[src/rtl/piso_tx_pkg.sv]
// Shared types and width helpers for the framed parallel-in/serial-out transmitter.
package piso_tx_pkg;

   typedef enum logic [1:0] {
      IDLE  = 2'd0,
      START = 2'd1,
      DATA  = 2'd2,
      STOP  = 2'd3
   } tx_state_t;

   // Never narrower than one bit, so WIDTH=1 / CLKS_PER_BIT=1 still get a real register.
   function automatic int bitcnt_w(input int width);
      return (width > 1) ? $clog2(width) : 1;
   endfunction

   function automatic int timer_w(input int clks_per_bit);
      return (clks_per_bit > 1) ? $clog2(clks_per_bit) : 1;
   endfunction

endpackage

[src/rtl/piso_serial_tx_bit_timer.sv]
// Bit-period timer: counts enabled clocks 0..CLKS_PER_BIT-1 and ticks on the last one.
module bit_timer
   import piso_tx_pkg::*;
#(
   parameter int CLKS_PER_BIT = 4
) (
   input  logic clk,
   input  logic arst,
   input  logic en,
   input  logic clear,
   output logic tick
);

   localparam int TW = timer_w(CLKS_PER_BIT);
   localparam logic [TW-1:0] LAST = TW'(CLKS_PER_BIT - 1);

   logic [TW-1:0] timer;

   always_ff @(posedge clk or posedge arst) begin
      if (arst) begin
         timer <= '0;
      end else if (en) begin
         if (clear || timer == LAST) timer <= '0;
         else                        timer <= timer + 1'b1;
      end
   end

   // Internal strobe only; the top registers everything it drives out.
   assign tick = en && !clear && (timer == LAST);

endmodule

[src/rtl/piso_serial_tx.sv]
// Framed serial transmitter: start bit, WIDTH data bits LSB-first, stop bit.
//   state | meaning
//   IDLE  | line high, ready for a word
//   START | sending start bit (0)
//   DATA  | sending data bits, LSB first
//   STOP  | sending stop bit (1)
module piso_serial_tx
   import piso_tx_pkg::*;
#(
   parameter int WIDTH        = 8,
   parameter int CLKS_PER_BIT = 4
) (
   input  logic             clk,
   input  logic             arst,
   input  logic             en,
   input  logic [WIDTH-1:0] tx_data,
   input  logic             tx_valid,
   output logic             tx_ready,
   output logic             tx_serial,
   output logic             tx_busy,
   output logic             tx_done
);

   localparam int CW = bitcnt_w(WIDTH);
   localparam logic [CW-1:0] LAST_BIT = CW'(WIDTH - 1);

   tx_state_t        state;
   logic [WIDTH-1:0] shift;
   logic [WIDTH-1:0] shift_nx;
   logic [CW-1:0]    bit_cnt;
   logic             tick;

   assign shift_nx = shift >> 1;

   // Held clear while idle so the start bit always gets a full bit period.
   bit_timer #(
      .CLKS_PER_BIT(CLKS_PER_BIT)
   ) u_bit_timer (
      .clk   (clk),
      .arst  (arst),
      .en    (en),
      .clear (state == IDLE),
      .tick  (tick)
   );

   always_ff @(posedge clk or posedge arst) begin
      if (arst) begin
         state     <= IDLE;
         shift     <= '0;
         bit_cnt   <= '0;
         tx_serial <= 1'b1;
         tx_ready  <= 1'b1;
         tx_busy   <= 1'b0;
         tx_done   <= 1'b0;
      end else if (en) begin
         tx_done <= 1'b0;
         case (state)
            IDLE: begin
               if (tx_valid && tx_ready) begin
                  shift     <= tx_data;
                  tx_serial <= 1'b0;
                  tx_ready  <= 1'b0;
                  tx_busy   <= 1'b1;
                  state     <= START;
               end
            end
            START: begin
               if (tick) begin
                  tx_serial <= shift[0];
                  bit_cnt   <= '0;
                  state     <= DATA;
               end
            end
            DATA: begin
               if (tick) begin
                  if (bit_cnt == LAST_BIT) begin
                     tx_serial <= 1'b1;
                     state     <= STOP;
                  end else begin
                     shift     <= shift_nx;
                     bit_cnt   <= bit_cnt + 1'b1;
                     tx_serial <= shift_nx[0];
                  end
               end
            end
            STOP: begin
               if (tick) begin
                  tx_ready <= 1'b1;
                  tx_busy  <= 1'b0;
                  tx_done  <= 1'b1;
                  state    <= IDLE;
               end
            end
            default: state <= IDLE;
         endcase
      end
   end

endmodule

[config.mk]
export PLATFORM = ihp-sg13g2
export DESIGN_NAME = piso_serial_tx
export DESIGN_NICKNAME = d
export VERILOG_FILES = /design/src/rtl/piso_tx_pkg.sv /design/src/rtl/piso_serial_tx_bit_timer.sv /design/src/rtl/piso_serial_tx.sv
export SDC_FILE = /design/constraint.sdc
export NUM_CORES = 1
export LEC_CHECK = 0
export BUFFER_PORTS_ARGS = -buffer_cell sg13g2_buf_1
export CORE_AREA = 17 17 80 83
export DETAILED_ROUTE_END_ITERATION = 10
export DIE_AREA = 0 0 97 100
export PLACE_DENSITY = 0.75
export SLEW_MARGIN = 20
export SYNTH_ARGS = -nofsm -noshare
export SYNTH_HDL_FRONTEND = slang
export SYNTH_HIERARCHICAL = 1
export SYNTH_SLANG_ARGS = --single-unit
[constraint.sdc]
create_clock -name clk -period 1.15 [get_ports clk]
set_input_delay 0.23 -clock clk [delete_from_list [all_inputs] [get_ports clk]]
set_output_delay 0.23 -clock clk [all_outputs]
set_load 0.03 [all_outputs]
[ihp-sg13g2_excerpts/config.mk]
# Excerpt of ihp-sg13g2/config.mk
# The design's config.mk overrides what is set with ?=.
export DONT_USE_CELLS += \
sg13g2_lgcp_1 \
sg13g2_sighold \
sg13g2_slgcp_1 \
sg13g2_dfrbp_2
export CORE_MARGIN ?= 17.5
export PLACE_DENSITY ?= 0.65
export MIN_ROUTING_LAYER    ?= Metal2
export MAX_ROUTING_LAYER    ?= Metal5
[ihp-sg13g2_excerpts/tech.lef]
# Excerpt of ihp-sg13g2/lef/sg13g2_tech.lef
LAYER Metal1
  TYPE ROUTING ;
  DIRECTION HORIZONTAL ;
  PITCH 0.42 ;
  WIDTH 0.16 ;
END Metal1
LAYER Metal2
  TYPE ROUTING ;
  DIRECTION VERTICAL ;
  PITCH 0.48 ;
  WIDTH 0.20 ;
END Metal2
LAYER Metal3
  TYPE ROUTING ;
  DIRECTION HORIZONTAL ;
  PITCH 0.42 ;
  WIDTH 0.20 ;
END Metal3
LAYER Metal4
  TYPE ROUTING ;
  DIRECTION VERTICAL ;
  PITCH 0.48 ;
  WIDTH 0.20 ;
END Metal4
LAYER Metal5
  TYPE ROUTING ;
  DIRECTION HORIZONTAL ;
  PITCH 0.42 ;
  WIDTH 0.20 ;
END Metal5
# Excerpt of ihp-sg13g2/lef/sg13g2_stdcell.lef
SITE CoreSite
  CLASS CORE ;
  SIZE 0.48 BY 3.78 ;
END CoreSite
[ihp-sg13g2_excerpts/setRC.tcl]
# Excerpt of ihp-sg13g2/setRC.tcl
# Resistance in kohm and capacitance in pF, per um of wire. Final timing uses extracted values instead.
set_layer_rc -layer Metal2 -resistance 2.53519E-03 -capacitance 1.69121E-04
set_layer_rc -layer Metal3 -resistance 1.54329E-03 -capacitance 1.82832E-04
set_layer_rc -layer Metal4 -resistance 6.31424E-04 -capacitance 1.66454E-04
set_layer_rc -layer Metal5 -resistance 6.84051E-04 -capacitance 8.57431E-05
set_wire_rc -signal -resistance 2.07259E-03 -capacitance 1.73072E-04
set_wire_rc -clock -resistance 2.48603E-03 -capacitance 1.44812E-04
[ihp-sg13g2_excerpts/cells.lib]
/* Excerpt of the cell library that the flow read, with its values unchanged. Cells: for some kinds
   of gate, the type with the most instances after synthesis of the first run. Some cells of the
   worst setup path after synthesis of the first run are included. Some of that path's arcs have
   their delay table, with only the index points near the path's slews and loads. Where several
   tables fit an arc's edges, the slowest sets its delay; tables that set no delay on this path are
   left out. Further tables are examples, with their first few index points only. Other cells,
   attributes and tables are omitted. */
/* ihp-sg13g2/lib/sg13g2_stdcell_typ_1p20V_25C.lib */
library (sg13g2_stdcell_typ_1p20V_25C) {
  delay_model : table_lookup;
  capacitive_load_unit (1,pf);
  leakage_power_unit : "1pW";
  time_unit : "1ns";
  voltage_unit : "1V";
  nom_temperature : 25;
  nom_voltage : 1.2;
  operating_conditions (sg13g2_stdcell_typ_1p20V_25C) {
    process : 1;
    temperature : 25;
    voltage : 1.2;
  }
  power_lut_template (POWER_7x7ds1) {
    variable_1 : input_transition_time;
    variable_2 : total_output_net_capacitance;
  }
  lu_table_template (TIMING_DELAY_7x7ds1) {
    variable_1 : input_net_transition;
    variable_2 : total_output_net_capacitance;
  }
  power_lut_template (passive_POWER_7x1ds1) {
    variable_1 : input_transition_time;
  }
  cell (sg13g2_and3_1) {
    area : 12.7008;
    pin (X) {
      direction : "output";
      function : "(A*B*C)";
      max_capacitance : 0.3;
      timing () {
        related_pin : "C";
        timing_sense : positive_unate;
        timing_type : combinational;
        cell_rise (TIMING_DELAY_7x7ds1) {
          index_1 ("0.0186, 0.0966");
          index_2 ("0.001, 0.0234");
          values ( \
            "0.102966, 0.178324", \
            "0.132, 0.208011" \
          );
        }
      }
    }
    pin (A) {
      direction : "input";
      capacitance : 0.00253572;
      rise_capacitance : 0.0025286;
      fall_capacitance : 0.00254283;
    }
    pin (B) {
      direction : "input";
      capacitance : 0.00251441;
      rise_capacitance : 0.00255653;
      fall_capacitance : 0.00247229;
    }
    pin (C) {
      direction : "input";
      capacitance : 0.00252248;
      rise_capacitance : 0.00257661;
      fall_capacitance : 0.00246835;
    }
  }
  cell (sg13g2_buf_1) {
    area : 7.2576;
    pin (X) {
      direction : "output";
      function : "A";
      max_capacitance : 0.3;
      timing () {
        related_pin : "A";
        timing_sense : positive_unate;
        timing_type : combinational;
        cell_rise (TIMING_DELAY_7x7ds1) {
          index_1 ("0.0186, 0.0966");
          index_2 ("0.0234, 0.039, 0.0648");
          values ( \
            "0.115315, 0.158891, 0.230819", \
            "0.149228, 0.192875, 0.26469" \
          );
        }
      }
    }
    pin (A) {
      direction : "input";
      capacitance : 0.00226339;
      rise_capacitance : 0.00229273;
      fall_capacitance : 0.00223405;
    }
  }
  cell (sg13g2_dfrbpq_1) {
    area : 48.9888;
    cell_leakage_power : 510.516;
    pin (Q) {
      direction : "output";
      function : "IQ";
      max_capacitance : 0.3;
      timing () {
        related_pin : "CLK";
        timing_sense : non_unate;
        timing_type : rising_edge;
        cell_rise (TIMING_DELAY_7x7ds1) {
          index_1 ("0.0186, 0.0966");
          index_2 ("0.001, 0.0234");
          values ( \
            "0.156312, 0.221556", \
            "0.193883, 0.259702" \
          );
        }
      }
    }
    pin (CLK) {
      direction : "input";
      capacitance : 0.00276968;
      rise_capacitance : 0.00296935;
      fall_capacitance : 0.00253673;
      internal_power () {
        rise_power (passive_POWER_7x1ds1) {
          index_1 ("0.0186, 0.0966, 0.174");
          values ( \
            "0.0110468, 0.0106605, 0.0106869" \
          );
        }
      }
    }
    pin (D) {
      direction : "input";
      capacitance : 0.00141962;
      rise_capacitance : 0.00140953;
      fall_capacitance : 0.00142972;
    }
    pin (RESET_B) {
      direction : "input";
      capacitance : 0.00508666;
      rise_capacitance : 0.00509659;
      fall_capacitance : 0.00507838;
    }
    ff (IQ,IQN) {
      clear : "RESET_B'";
      clocked_on : "CLK";
      next_state : "D";
    }
  }
  cell (sg13g2_inv_1) {
    area : 5.4432;
    cell_leakage_power : 63.0032;
    pin (Y) {
      direction : "output";
      function : "!(A)";
      max_capacitance : 0.3;
    }
    pin (A) {
      direction : "input";
      capacitance : 0.00286745;
      rise_capacitance : 0.0029192;
      fall_capacitance : 0.00281571;
    }
  }
  cell (sg13g2_mux2_1) {
    area : 18.144;
    cell_leakage_power : 246.339;
    pin (X) {
      direction : "output";
      function : "(!S*A0)+(S*A1)";
      max_capacitance : 0.3;
      timing () {
        related_pin : "S";
        timing_sense : negative_unate;
        timing_type : combinational;
        when : "(A0 * !A1)";
        cell_rise (TIMING_DELAY_7x7ds1) {
          index_1 ("0.0186, 0.0966, 0.174");
          index_2 ("0.001, 0.0234");
          values ( \
            "0.115562, 0.184804", \
            "0.148863, 0.218209", \
            "0.169573, 0.238893" \
          );
        }
      }
      internal_power () {
        related_pin : "S";
        rise_power (POWER_7x7ds1) {
          index_1 ("0.0186, 0.0966");
          index_2 ("0.001, 0.0234, 0.039");
          values ( \
            "0.00907677, 0.00945737, 0.00948487", \
            "0.00898543, 0.00934673, 0.00940513" \
          );
        }
      }
    }
    pin (A0) {
      direction : "input";
      capacitance : 0.00278055;
      rise_capacitance : 0.00282301;
      fall_capacitance : 0.00273808;
    }
    pin (A1) {
      direction : "input";
      capacitance : 0.00288461;
      rise_capacitance : 0.0029269;
      fall_capacitance : 0.00284232;
    }
    pin (S) {
      direction : "input";
      capacitance : 0.00505031;
      rise_capacitance : 0.00509659;
      fall_capacitance : 0.00500403;
    }
  }
  cell (sg13g2_nand2_2) {
    area : 10.8864;
    pin (Y) {
      direction : "output";
      function : "!(A*B)";
      max_capacitance : 0.6;
      timing () {
        related_pin : "B";
        timing_sense : negative_unate;
        timing_type : combinational;
        cell_fall (TIMING_DELAY_7x7ds1) {
          index_1 ("0.0186, 0.0966, 0.174");
          index_2 ("0.001, 0.0468");
          values ( \
            "0.0335398, 0.133185", \
            "0.0573555, 0.170153", \
            "0.0707263, 0.201703" \
          );
        }
      }
    }
    pin (A) {
      direction : "input";
      capacitance : 0.00559162;
      rise_capacitance : 0.00568422;
      fall_capacitance : 0.00549903;
    }
    pin (B) {
      direction : "input";
      capacitance : 0.00571313;
      rise_capacitance : 0.00595231;
      fall_capacitance : 0.00547395;
    }
  }
  cell (sg13g2_nor2_1) {
    area : 7.2576;
    pin (Y) {
      direction : "output";
      function : "!(A+B)";
      max_capacitance : 0.3;
      timing () {
        related_pin : "A";
        timing_sense : negative_unate;
        timing_type : combinational;
        cell_fall (TIMING_DELAY_7x7ds1) {
          index_1 ("0.0966, 0.174");
          index_2 ("0.001, 0.0234");
          values ( \
            "0.0514367, 0.123247", \
            "0.0665129, 0.158645" \
          );
        }
      }
    }
    pin (A) {
      direction : "input";
      capacitance : 0.00304068;
      rise_capacitance : 0.00301218;
      fall_capacitance : 0.00306918;
    }
    pin (B) {
      direction : "input";
      capacitance : 0.00291906;
      rise_capacitance : 0.00299277;
      fall_capacitance : 0.00284534;
    }
  }
  cell (sg13g2_nor2_2) {
    area : 10.8864;
    pin (Y) {
      direction : "output";
      function : "!(A+B)";
      max_capacitance : 0.3;
      timing () {
        related_pin : "B";
        timing_sense : negative_unate;
        timing_type : combinational;
        cell_fall (TIMING_DELAY_7x7ds1) {
          index_1 ("0.0966, 0.174, 0.3294");
          index_2 ("0.0234, 0.039");
          values ( \
            "0.0870498, 0.10944", \
            "0.112864, 0.141504", \
            "0.150354, 0.188545" \
          );
        }
      }
    }
    pin (A) {
      direction : "input";
      capacitance : 0.00580332;
      rise_capacitance : 0.0057576;
      fall_capacitance : 0.00584904;
    }
    pin (B) {
      direction : "input";
      capacitance : 0.00560432;
      rise_capacitance : 0.00575112;
      fall_capacitance : 0.00545751;
    }
  }
}
-- Use of the excerpt's cells after synthesis of the first run
- cells by type (library cell ; number ; total area (um^2)):
    dfrbpq_1 ; 19 ; 930.8
    mux2_1 ; 15 ; 272.2
    inv_1 ; 10 ; 54.4
    and3_1 ; 2 ; 25.4
    nor2_1 ; 2 ; 14.5
    nand2_2 ; 1 ; 10.9
    nor2_2 ; 1 ; 10.9
    buf_1 ; 1 ; 7.3
    types not in the excerpt (19) ; 50 ; 495.3
    all cells ; 101 ; 1821.6

-- Worst setup path after synthesis of the first run, arc by arc
Ideal clock, no wire load.
- path kind: reg2reg
- clock arrival at the launching flip-flop: 0.0000 ns
- arc by arc (library cell ; timing arc ; edge in and out ; input slew (ns) ; fanout ; load (pF) ; arc delay (ns)):
    dfrbpq_1 ; CLK to Q ; rise to rise ; 0.0000 ; 4 ; 0.0098 ; 0.1730
    buf_1 ; A to X ; rise to rise ; 0.0510 ; 10 ; 0.0291 ; 0.1454
    nor2_1 ; A to Y ; rise to fall ; 0.1268 ; 2 ; 0.0087 ; 0.0846
    nor2b_2 ; A to Y ; fall to rise ; 0.0574 ; 3 ; 0.0088 ; 0.0653
    and3_1 ; C to X ; rise to rise ; 0.0605 ; 4 ; 0.0143 ; 0.1634
    nand2_2 ; B to Y ; rise to fall ; 0.0752 ; 7 ; 0.0214 ; 0.0994
    nor3_1 ; A to Y ; fall to rise ; 0.0784 ; 1 ; 0.0058 ; 0.1388
    nor2_2 ; B to Y ; rise to fall ; 0.1152 ; 8 ; 0.0378 ; 0.1153
    mux2_1 ; S to X ; fall to rise ; 0.0959 ; 1 ; 0.0014 ; 0.1498
- data arrival time: 1.1351 ns
- required time: 1.0320 ns
- setup slack: -0.1030 ns

==> results.json, run 1 <==
{
  "status": "complete, no violations",
  "dr_total_vias": 803,
  "yosys_register_bits": 19,
  "design_area_um2": 2090,
  "synth.area.top_cells": "dfrbpq_1, mux2_1, o21ai_1, nand2_1, inv_1",
  "root_buffer": "buf_2",
  "period_minus_slack_ps": 1060,
  "cp.arrival_ps": 1140,
  "path_class": "flop to flop",
  "hpwl_um": 2260,
  "first_pass_iters": 4,
  "metal2_usage": 0.136,
  "final_cells": 134,
  "finalMaxSlewViolations": 0,
  "drc": 0,
  "drive_above_1_share": 0.149,
  "synth_top_area_cell": "dfrbpq_1",
  "antenna_cells": 0,
  "hold_buffers": 0,
  "fp-row-count": 16,
  "grtUsageTotal": 0.0483,
  "netSwitchingFraction": 0.235,
  "fin_crit_sh": 0.924,
  "hold_viol_final": 0,
  "num_tap_cells": 0,
  "synth_area_um2": 1820,
  "crit_top_cell": "nor2_2",
  "syn_nets": 113,
  "path_buf_inv": 0,
  "setup_viol": 0,
  "routed_via_density": 5.99,
  "globalplace.congestion": 0.486,
  "fanout_violations": 0,
  "p_leak_nw": 115,
  "wl_um": 2930,
  "io_buffers": 15,
  "finClkSkew_ps": 7.57,
  "fmax_mhz": 941,
  "die_w_um": 97,
  "power_density_nw_per_um2": 1000,
  "grt_start_max_net_pins": 9,
  "drt-initial-drc-count": 48,
  "area_growth_pct": 14.9,
  "pwr-share-seq": 0.621,
  "critPathTopFamily": "simple AND/OR/NAND/NOR gates",
  "dpl_worst_slack_ps": -5.38,
  "wire_per_inst_um": 21.9,
  "clk_pin_slew_ps": 60,
  "netlist.area_leader.share": 0.511,
  "p_sw_uw": 494,
  "total_power_mw": 2.10,
  "cp_num_cells": 7,
  "core-area_um2": 3770,
  "ir_drop_mv": 4.16,
  "antenna_found_initial": 0,
  "critical-path-max-stage-delay_ps": 200,
  "nNetsFinal": 145,
  "cts_tree": "done",
  "post_synth.cell_area_avg_um2": 18.0,
  "crit_path_end_kind": "flop",
  "path_cells": "nor2_2 > nor2b_2 > and3_2 > and2_1 > nor2_2 > a221oi_1 > mux2_1",
  "dp.cells": 126,
  "crit_path_top_delay_cell": "dfrbpq_2",
  "rsz0062_at_grt": "true",
  "clk_latency_ps": 190,
  "use_metal3": 0.0672,
  "critPathMaxFanout": 4,
  "cts_max_path_buffers": 2,
  "yosysSeqAreaShare": 0.511,
  "htreeDepth": 2,
  "grt.overflow.total": 0,
  "initial_core_util": 0.483,
  "yosysWarnings": 4,
  "cts_sinks": 19,
  "maxSlewHeadroom": 0.907,
  "use_metal4": 0,
  "tns_ps": 0,
  "cap_violations": 0,
  "whs_path_depth": 3,
  "cts_setup_buffers": 0,
  "synthCells": 101,
  "dieArea_um2": 9700,
  "num_io_pins": 16,
  "post_cts_resized": 0,
  "die_h_um": 100,
  "p_int_mw": 1.61,
  "placed_area_um2": 2010,
  "reg2regPathDepth": 7,
  "yosys.cell_types.count": 27,
  "p_clk_frac": 0.122,
  "grt_pass1_vias": 832,
  "max_slew.worst_pin.slew_ps": 233,
  "worstPathRequired_ps": 1230,
  "fin_ws_ps": 87.0,
  "cts_buffers": 5,
  "busiest_layer": "Metal2",
  "start_kind": "flop",
  "antenna_left": 0,
  "hp-class": "primary input to flop",
  "comb_power_share": 0.258,
  "grt_pass1_wl_um": 4960
}
[cell usage after synthesis]
cell type	instances
nor2b_1	1
nor2_2	1
a21o_1	2
nand2b_1	2
nor4_2	1
or2_1	1
buf_1	1
or3_1	1
nand2b_2	1
nor3_1	3
and3_2	1
nand2_1	9
dfrbpq_1	19
nor4_1	2
buf_2	2
a22oi_1	1
inv_1	10
nand2_2	1
and2_1	5
o21ai_1	9
mux2_1	15
nor2b_2	1
a221oi_1	2
and3_1	2
xnor2_1	1
nor2_1	2
a21oi_1	5
[cells in the final DEF (no fill, tap or decap)]
cell,n
xnor2_1,1
nand2b_1,2
a22oi_1,1
nor3_1,2
or3_1,1
nand2b_2,1
nor4_1,2
nor4_2,1
a21o_1,2
nor2b_2,1
and2_1,5
nor3_2,1
mux2_1,15
buf_2,7
o21ai_1,9
nor2_2,3
inv_1,11
buf_1,27
nor2b_1,1
a21oi_1,5
nand2_2,1
and3_1,1
a221oi_1,2
and3_2,2
buf_4,1
dfrbpq_1,17
nand2_1,9
or2_1,1
dfrbpq_2,2
[power groups by stage]
stage                     combinational [mW]  sequential [mW]  clock [mW]
after global placement                 0.510             1.30           0
after global routing                   0.604             1.32       0.287
final                                  0.542             1.30       0.255
after floorplan                        0.422             1.30           0
after CTS                              0.526             1.30       0.260
after detailed placement               0.520             1.32           0
[flip-flops by register name (all words and copies together) (netlist names)]
| register | cells |
|---|---|
| shift | 8 |
| bit_cnt | 3 |
| state | 2 |
| u_bit_timer/timer | 2 |
| tx_busy | 1 |
| tx_done | 1 |
| tx_ready | 1 |
| tx_serial | 1 |
[routing by layer]
metal	vias up	wire length, µm
Metal2	360	1600
Metal1	427	-
Metal4	0	83
Metal5	-	0
Metal3	16	1250
[metrics by stage]
stage / util / hold WS, ps
after global placement: 0.533 / 283
after floorplan: - / 268
final: 0.555 / 254
after CTS: 0.550 / 253
after global routing: 0.555 / 250
after detailed placement: 0.533 / 290
[layout make-up]
type,instances,area (µm²)
Clock buffer,7,59.9
Clock inverter,1,5.44
Fill cell,211,1680
Inverter,10,54.4
Multi-Input combinational cell,69,826
Sequential cell,19,934
Timing Repair Buffer,28,214
[path summary, 6_finish.rpt]
kind | startpoint | end | slack [ps]
max | state[1]$_DFFE_PP0P_ | tx_serial$_DFFE_PP1P_ | 90
max reg2reg | state[1]$_DFFE_PP0P_ | tx_serial$_DFFE_PP1P_ | 90
min reg2reg | tx_busy$_DFFE_PP0P_ | tx_busy$_DFFE_PP0P_ | 300
min | tx_data[7] | shift[7]$_DFFE_PP0P_ | 250
max in group asynchronous | arst | shift[3]$_DFFE_PP0P_ | 570
min in group asynchronous | arst | u_bit_timer/timer[0]$_DFFE_PP0P_ | 260
[cells by family (layout without fill, tap and decap cells)]
kind of cell	Yosys count	count (layout)	share of synthesized area
xor+xnor	1	1	0.00797
compound gates	19	19	0.106
flops	19	19	0.511
simple gates	34	34	0.182
buf+inv	13	46	0.0438
mux	15	15	0.149
[worst min-delay path: stages]
cell and delay [ps]:
buf_1 50, and3_1 70, a21o_1 70
(Power assumes the default switching activity.)
==> run 2, diff against run 1 <==
--- a/config.mk
+++ b/config.mk
@@ -7,8 +7,8 @@
 export LEC_CHECK = 0
 export BUFFER_PORTS_ARGS = -buffer_cell sg13g2_buf_1
-export CORE_AREA = 17 17 80 83
+export CORE_AREA = 18 18 81 84
 export DETAILED_ROUTE_END_ITERATION = 10
-export DIE_AREA = 0 0 97 100
-export PLACE_DENSITY = 0.75
+export DIE_AREA = 0 0 99 102
+export PLACE_DENSITY = 0.73
 export SLEW_MARGIN = 20
 export SYNTH_ARGS = -nofsm -noshare
==> constraint.sdc (replaced) <==
create_clock -name clk -period 1.4 [get_ports clk]
set_input_delay 0.28 -clock clk [delete_from_list [all_inputs] [get_ports clk]]
set_output_delay 0.28 -clock clk [all_outputs]
set_load 0.1 [all_outputs]
==> run 2 against run 1 <==
  * Combinational power down 15%
  * Largest power group unchanged
  * Cell count down 4.5%
  * Global-route usage down 0.42 points
  * Flip-flop and latch count unchanged
==> results.json, run 2 (same netlist as run 1, synthesis figures left out) <==
{
  "grt_start_max_net_pins": 9,
  "globalplace.congestion": 0.470,
  "largest_reg_flops": 8,
  "multi_input_area_um2": 811,
  "tns_ps": 0,
  "cts_tree": "done",
  "finClkSkew_ps": 6.62,
  "hold_buffers": 0,
  "p_leak_nw": 130,
  "finalMaxSlewViolations": 0,
  "critical-path-max-stage-delay_ps": 240,
  "clk_latency_ps": 200,
  "drive_above_1_share": 0.0859,
  "rsz0062_at_grt": "false",
  "htreeDepth": 2,
  "final_util": 0.504,
  "critPathMaxFanout": 6,
  "crit_path_top_delay_cell": "dfrbpq_1",
  "p_clk_frac": 0.110,
  "path_cells": "nor2_1 > nor2b_2 > and3_1 > and2_1 > nor2_1 > a221oi_1 > mux2_1",
  "io_buffers": 15,
  "final-seq-area_um2": 931,
  "post_cts_resized": 0,
  "clk_pin_slew_ps": 60,
  "antenna_cells": 0,
  "path_class": "flop to flop",
  "r2r_slack_ps": 170,
  "final_common_cell": "buf_1",
  "wl_metal4_um": 36,
  "grt_pass1_wl_um": 4710,
  "initial_core_util": 0.454,
  "hpwl_um": 2210,
  "p_int_mw": 1.28,
  "cts_max_path_buffers": 2,
  "ir_drop_mv": 4.63,
  "holdWs_ps": 299,
  "num_io_pins": 16,
  "crit_path_end_kind": "flop",
  "grt_pass1_vias": 822,
  "wl_metal2_um": 1510,
  "power_density_nw_per_um2": 853,
  "maxSlewHeadroom": 0.833,
  "die_h_um": 102,
  "reg.largest.list": "shift (8), bit_cnt (3)",
  "netSwitchingFraction": 0.260,
  "antenna_found_initial": 0,
  "fanout_violations": 0,
  "dr_total_vias": 779,
  "fin_crit_sh": 0.881,
  "dieArea_um2": 10100,
  "drt-initial-drc-count": 34,
  "setup_viol": 0,
  "wl_metal3_um": 1290,
  "wl_um": 2830,
  "comb_power_share": 0.267,
  "fmax_mhz": 811,
  "final_cell_mix": "buf_1, dfrbpq_1, mux2_1",
  "total_power_mw": 1.73,
  "cts_buffers": 5,
  "status": "complete, no violations",
  "fp-row-count": 17,
  "antenna_left": 0,
  "cts_sinks": 19,
  "cap_violations": 0,
  "core-area_um2": 4010,
  "hp-class": "primary input to asynchronous set/reset pin",
  "max_slew.worst_pin.slew_ps": 419,
  "routed_via_density": 6.09,
  "wire_per_inst_um": 22.1,
  "period_minus_slack_ps": 1230,
  "worstPathRequired_ps": 1480,
  "first_pass_iters": 4,
  "hold_viol_final": 0,
  "crit_top_cell": "nor2_1",
  "top_register": "shift",
  "cp.arrival_ps": 1320,
  "root_buffer": "buf_2",
  "grt.overflow.total": 0,
  "start_kind": "flop",
  "cts_setup_buffers": 0,
  "drc": 0,
  "grtUsageTotal": 0.0440,
  "nNetsFinal": 141,
  "fillerInstances": 248,
  "die_w_um": 99,
  "p_sw_uw": 449,
  "num_tap_cells": 0,
  "pwr-share-seq": 0.623,
  "area_growth_pct": 11.0
}
## run 2: area by class of cell
| cell class | count | area share |
|---|---|---|
| timing repair buffer | 24 | 0.0862 |
| clock inverter | 1 | 0.00269 |
| inverter | 10 | 0.0269 |
| sequential | 19 | 0.461 |
| clock buffer | 5 | 0.0224 |
| multi-input combinational | 69 | 0.401 |
## run 2: final timing paths
kind | end | cells after the start | startpoint
hold reg to reg | u_bit_timer/timer[1]$_DFFE_PP0P_ | 1 | u_bit_timer/timer[1]$_DFFE_PP0P_
setup reg to reg | tx_serial$_DFFE_PP1P_ | 7 | state[0]$_DFFE_PP0P_
hold / removal | u_bit_timer/timer[0]$_DFFE_PP0P_ | 2 | arst
min in group clk | shift[7]$_DFFE_PP0P_ | 3 | tx_data[7]
max in group asynchronous | shift[5]$_DFFE_PP0P_ | 3 | arst
setup / recovery | tx_serial$_DFFE_PP1P_ | 7 | state[0]$_DFFE_PP0P_
## run 2: routing by layer
layer	share of wire	up-vias	global-route usage
Metal5	0	-	0
Metal4	0.013	0	0
Metal3	0.45	16	0.0736
Metal2	0.53	348	0.105
Metal1	-	415	-
## run 2: power groups by stage
stage	sequential (mW)	clock [mW]	combinational [mW]
3_5_place_dp	1.09	0	0.463
5_1_grt	1.09	0.222	0.506
6_report	1.08	0.189	0.461
4_1_cts	1.08	0.196	0.464
3_3_place_gp	1.08	0	0.453
2_1_floorplan	1.08	0	0.375
## run 2: critical path: cells and delay by family, from the launching register on
| kind | cells | cell delay, ps |
|---|---|---|
| and+or+nand+nor | 5 | 510 |
| DFF | 1 | 240 |
| muxes | 1 | 200 |
| AOI/OAI and AO/OA | 1 | 170 |
## run 2: per-stage QoR
step | cell area, µm² | setup WS [ps] | std cells
after floorplan | 1820 | 147 | 101
after global placement | 1970 | 136 | 122
after detailed placement | 1970 | 108 | 122
after CTS | 2020 | 180 | 128
after global routing | 2020 | 67.3 | 128
final | 2020 | 166 | 128
==> run 3, diff against run 2 <==
ABC_AREA = 1   (was default)
PLACE_DENSITY = 0.83   (was 0.73)
==> run 3 against run 2 <==
  * Power rose by 20%
  * Wire length rose by 4.6%
  * Via count rose by 22%
  * Combinational power rose by 56%
  * Critical path depth rose by 2
  * Clock-buffer cell count did not move
  * Global-route usage rose by 0.35 points
  * Hold slack got worse by 13 ps
  * Cell count rose by 33%
  * First-iteration DRC count rose to 2.8 times the previous value
  * Die area did not move
  * Highest routed layer unchanged
==> results.json, run 3 <==
{
  "hold_buffers": 0,
  "fin_ws_ps": 258,
  "antenna_found_initial": 0,
  "synth.area.top_cells": "dfrbpq_1, nand2_1, nand3_1, o21ai_1, inv_1",
  "clk_latency_ps": 190,
  "final_cell_mix": "nand2_1, inv_1, buf_1",
  "synthFlopType": "dfrbpq_1",
  "die_h_um": 102,
  "yosysSeqAreaShare": 0.482,
  "reg.largest.list": "shift (8), bit_cnt (3)",
  "routed_via_density": 5.58,
  "p_leak_nw": 126,
  "dr_total_vias": 949,
  "cp.arrival_ps": 1220,
  "final_cells": 170,
  "synth_area_um2": 1930,
  "yosysWarnings": 4,
  "drt-initial-drc-count": 94,
  "pwr-share-seq": 0.560,
  "synth_top_area_cell": "dfrbpq_1",
  "grt.overflow.total": 0,
  "synthSimpleGateAreaFrac": 0.350,
  "dpl_worst_slack_ps": 194,
  "cts_buffers": 5,
  "grt_start_max_net_pins": 9,
  "start_kind": "flop",
  "use_metal3": 0.0706,
  "path_class": "flop to flop",
  "fmax_mhz": 876,
  "power_density_nw_per_um2": 979,
  "placed_area_um2": 2060,
  "cts_max_path_buffers": 2,
  "grt_pass1_vias": 949,
  "root_buffer": "buf_2",
  "top_register": "shift",
  "yosysMostFrequentCell": "nand2_1",
  "die_w_um": 99,
  "ir_drop_mv": 6.19,
  "synthMuxAreaShare": 0,
  "p_clk_frac": 0.092,
  "hold_viol_final": 0,
  "busiest_layer": "Metal2",
  "fp-row-count": 17,
  "dieArea_um2": 10100,
  "num_tap_cells": 0,
  "htreeDepth": 2,
  "rsz0062_at_grt": "false",
  "use_metal4": 0,
  "wl_metal2_um": 1710,
  "hpwl_um": 2390,
  "setup_viol": 0,
  "fillerInstances": 234,
  "globalplace.congestion": 0.457,
  "post_cts_resized": 0,
  "cap_violations": 0,
  "cts_tree": "done",
  "largest_reg_flops": 8,
  "antenna_left": 0,
  "tns_ps": 0,
  "maxSlewHeadroom": 0.833,
  "hp-class": "primary input to flop",
  "dp.cells": 164,
  "wl_um": 2960,
  "grt_pass1_wl_um": 5290,
  "fin_crit_sh": 0.816,
  "netSwitchingFraction": 0.348,
  "drive_above_1_share": 0.100,
  "finalMaxSlewViolations": 0,
  "final_common_cell": "nand2_1",
  "drc": 0,
  "netlist.area_leader.share": 0.482,
  "nNetsFinal": 183,
  "core-area_um2": 4010,
  "final-seq-area_um2": 931,
  "first_pass_iters": 4,
  "worstPathRequired_ps": 1480,
  "cts_sinks": 19,
  "grtUsageTotal": 0.0476,
  "design_area_um2": 2110,
  "synthCells": 144,
  "multi_input_area_um2": 829,
  "crit_path_end_kind": "flop",
  "cts_setup_buffers": 0,
  "wire_per_inst_um": 17.4,
  "period_minus_slack_ps": 1140,
  "metal2_usage": 0.125,
  "final_util": 0.526,
  "p_int_mw": 1.35,
  "synth_compound_area_frac": 0.0799,
  "synth_commonest_cells": "nand2_1, inv_1, dfrbpq_1",
  "yosys_register_bits": 19,
  "io_buffers": 15,
  "wl_metal4_um": 77,
  "finClkSkew_ps": 3.94,
  "max_slew.worst_pin.slew_ps": 419,
  "fanout_violations": 0,
  "status": "complete, no violations",
  "synth_xor_area_frac": 0,
  "post_synth.cell_area_avg_um2": 13.4,
  "comb_power_share": 0.348,
  "initial_core_util": 0.481,
  "critPathMaxFanout": 6,
  "num_io_pins": 16,
  "wl_metal3_um": 1180,
  "p_sw_uw": 718,
  "area_growth_pct": 9.21,
  "yosys.cell_types.count": 17,
  "synth_comb_area_leader": "simple AND/OR/NAND/NOR gates",
  "syn_nets": 156,
  "clk_pin_slew_ps": 60,
  "antenna_cells": 0
}
-- run 3: cell count changes after synthesis, sizes merged, moves of 6 or more --
cell   before  now
inv        10   24
mux2       15    0
nand2      10   47
nand3       0   16
nor2        3   12
o21ai       9   15
-- run 3: logic make-up after synthesis --
group           Yosys count
simple gates             82
flops                    19
compound gates           17
buf+inv                  26
-- run 3: area by class of cell --
type	count	area share
sequential	19	0.441
multi-input combinational	99	0.393
timing repair buffer	22	0.0757
inverter	24	0.0654
clock buffer	5	0.0215
clock inverter	1	0.00258
-- run 3: layer usage --
metal	part of all wire	vias up
Metal1	-	520
Metal2	0.58	408
Metal3	0.40	21
Metal4	0.026	0
Metal5	0	-
-- run 3: power groups by stage --
stage          logic [mW]  registers [mW]  clock network, mW
6_report            0.718            1.16              0.190
5_1_grt             0.806            1.18              0.226
4_1_cts             0.722            1.16              0.198
3_5_place_dp        0.724            1.17                  0
3_3_place_gp        0.697            1.16                  0
2_1_floorplan       0.583            1.17                  0
-- run 3: per-stage QoR --
| stage | power (mW) | hold slack, ps |
|---|---|---|
| after floorplan | 1.75 | 265 |
| after global placement | 1.86 | 274 |
| after detailed placement | 1.89 | 285 |
| after CTS | 2.08 | 281 |
| after global routing | 2.21 | 285 |
| final | 2.06 | 286 |
-- run 3: path summary, 6_finish.rpt --
| path | from | end | slack [ps] | depth (start not counted) |
|---|---|---|---|---|
| max | state[0]$_DFFE_PP0P_ | shift[1]$_DFFE_PP0P_ | 260 | 9 |
| min | tx_valid | tx_ready$_DFFE_PP1P_ | 290 | 3 |
| max reg2reg | state[0]$_DFFE_PP0P_ | shift[1]$_DFFE_PP0P_ | 260 | 9 |
| min reg2reg | shift[7]$_DFFE_PP0P_ | shift[7]$_DFFE_PP0P_ | 290 | 2 |
| max in group asynchronous | arst | shift[2]$_DFFE_PP0P_ | 770 | 3 |
| min in group asynchronous | arst | u_bit_timer/timer[1]$_DFFE_PP0P_ | 310 | 2 |
-- run 3: critical path, stage by stage (launching register included) --
cell      delay (ps)
dfrbpq_1         280
nor2_2           110
nor2_1           100
inv_1             60
nand2_1           40
nand2_1           90
inv_2             70
buf_1            130
nand3_1          110
nand2_1           50
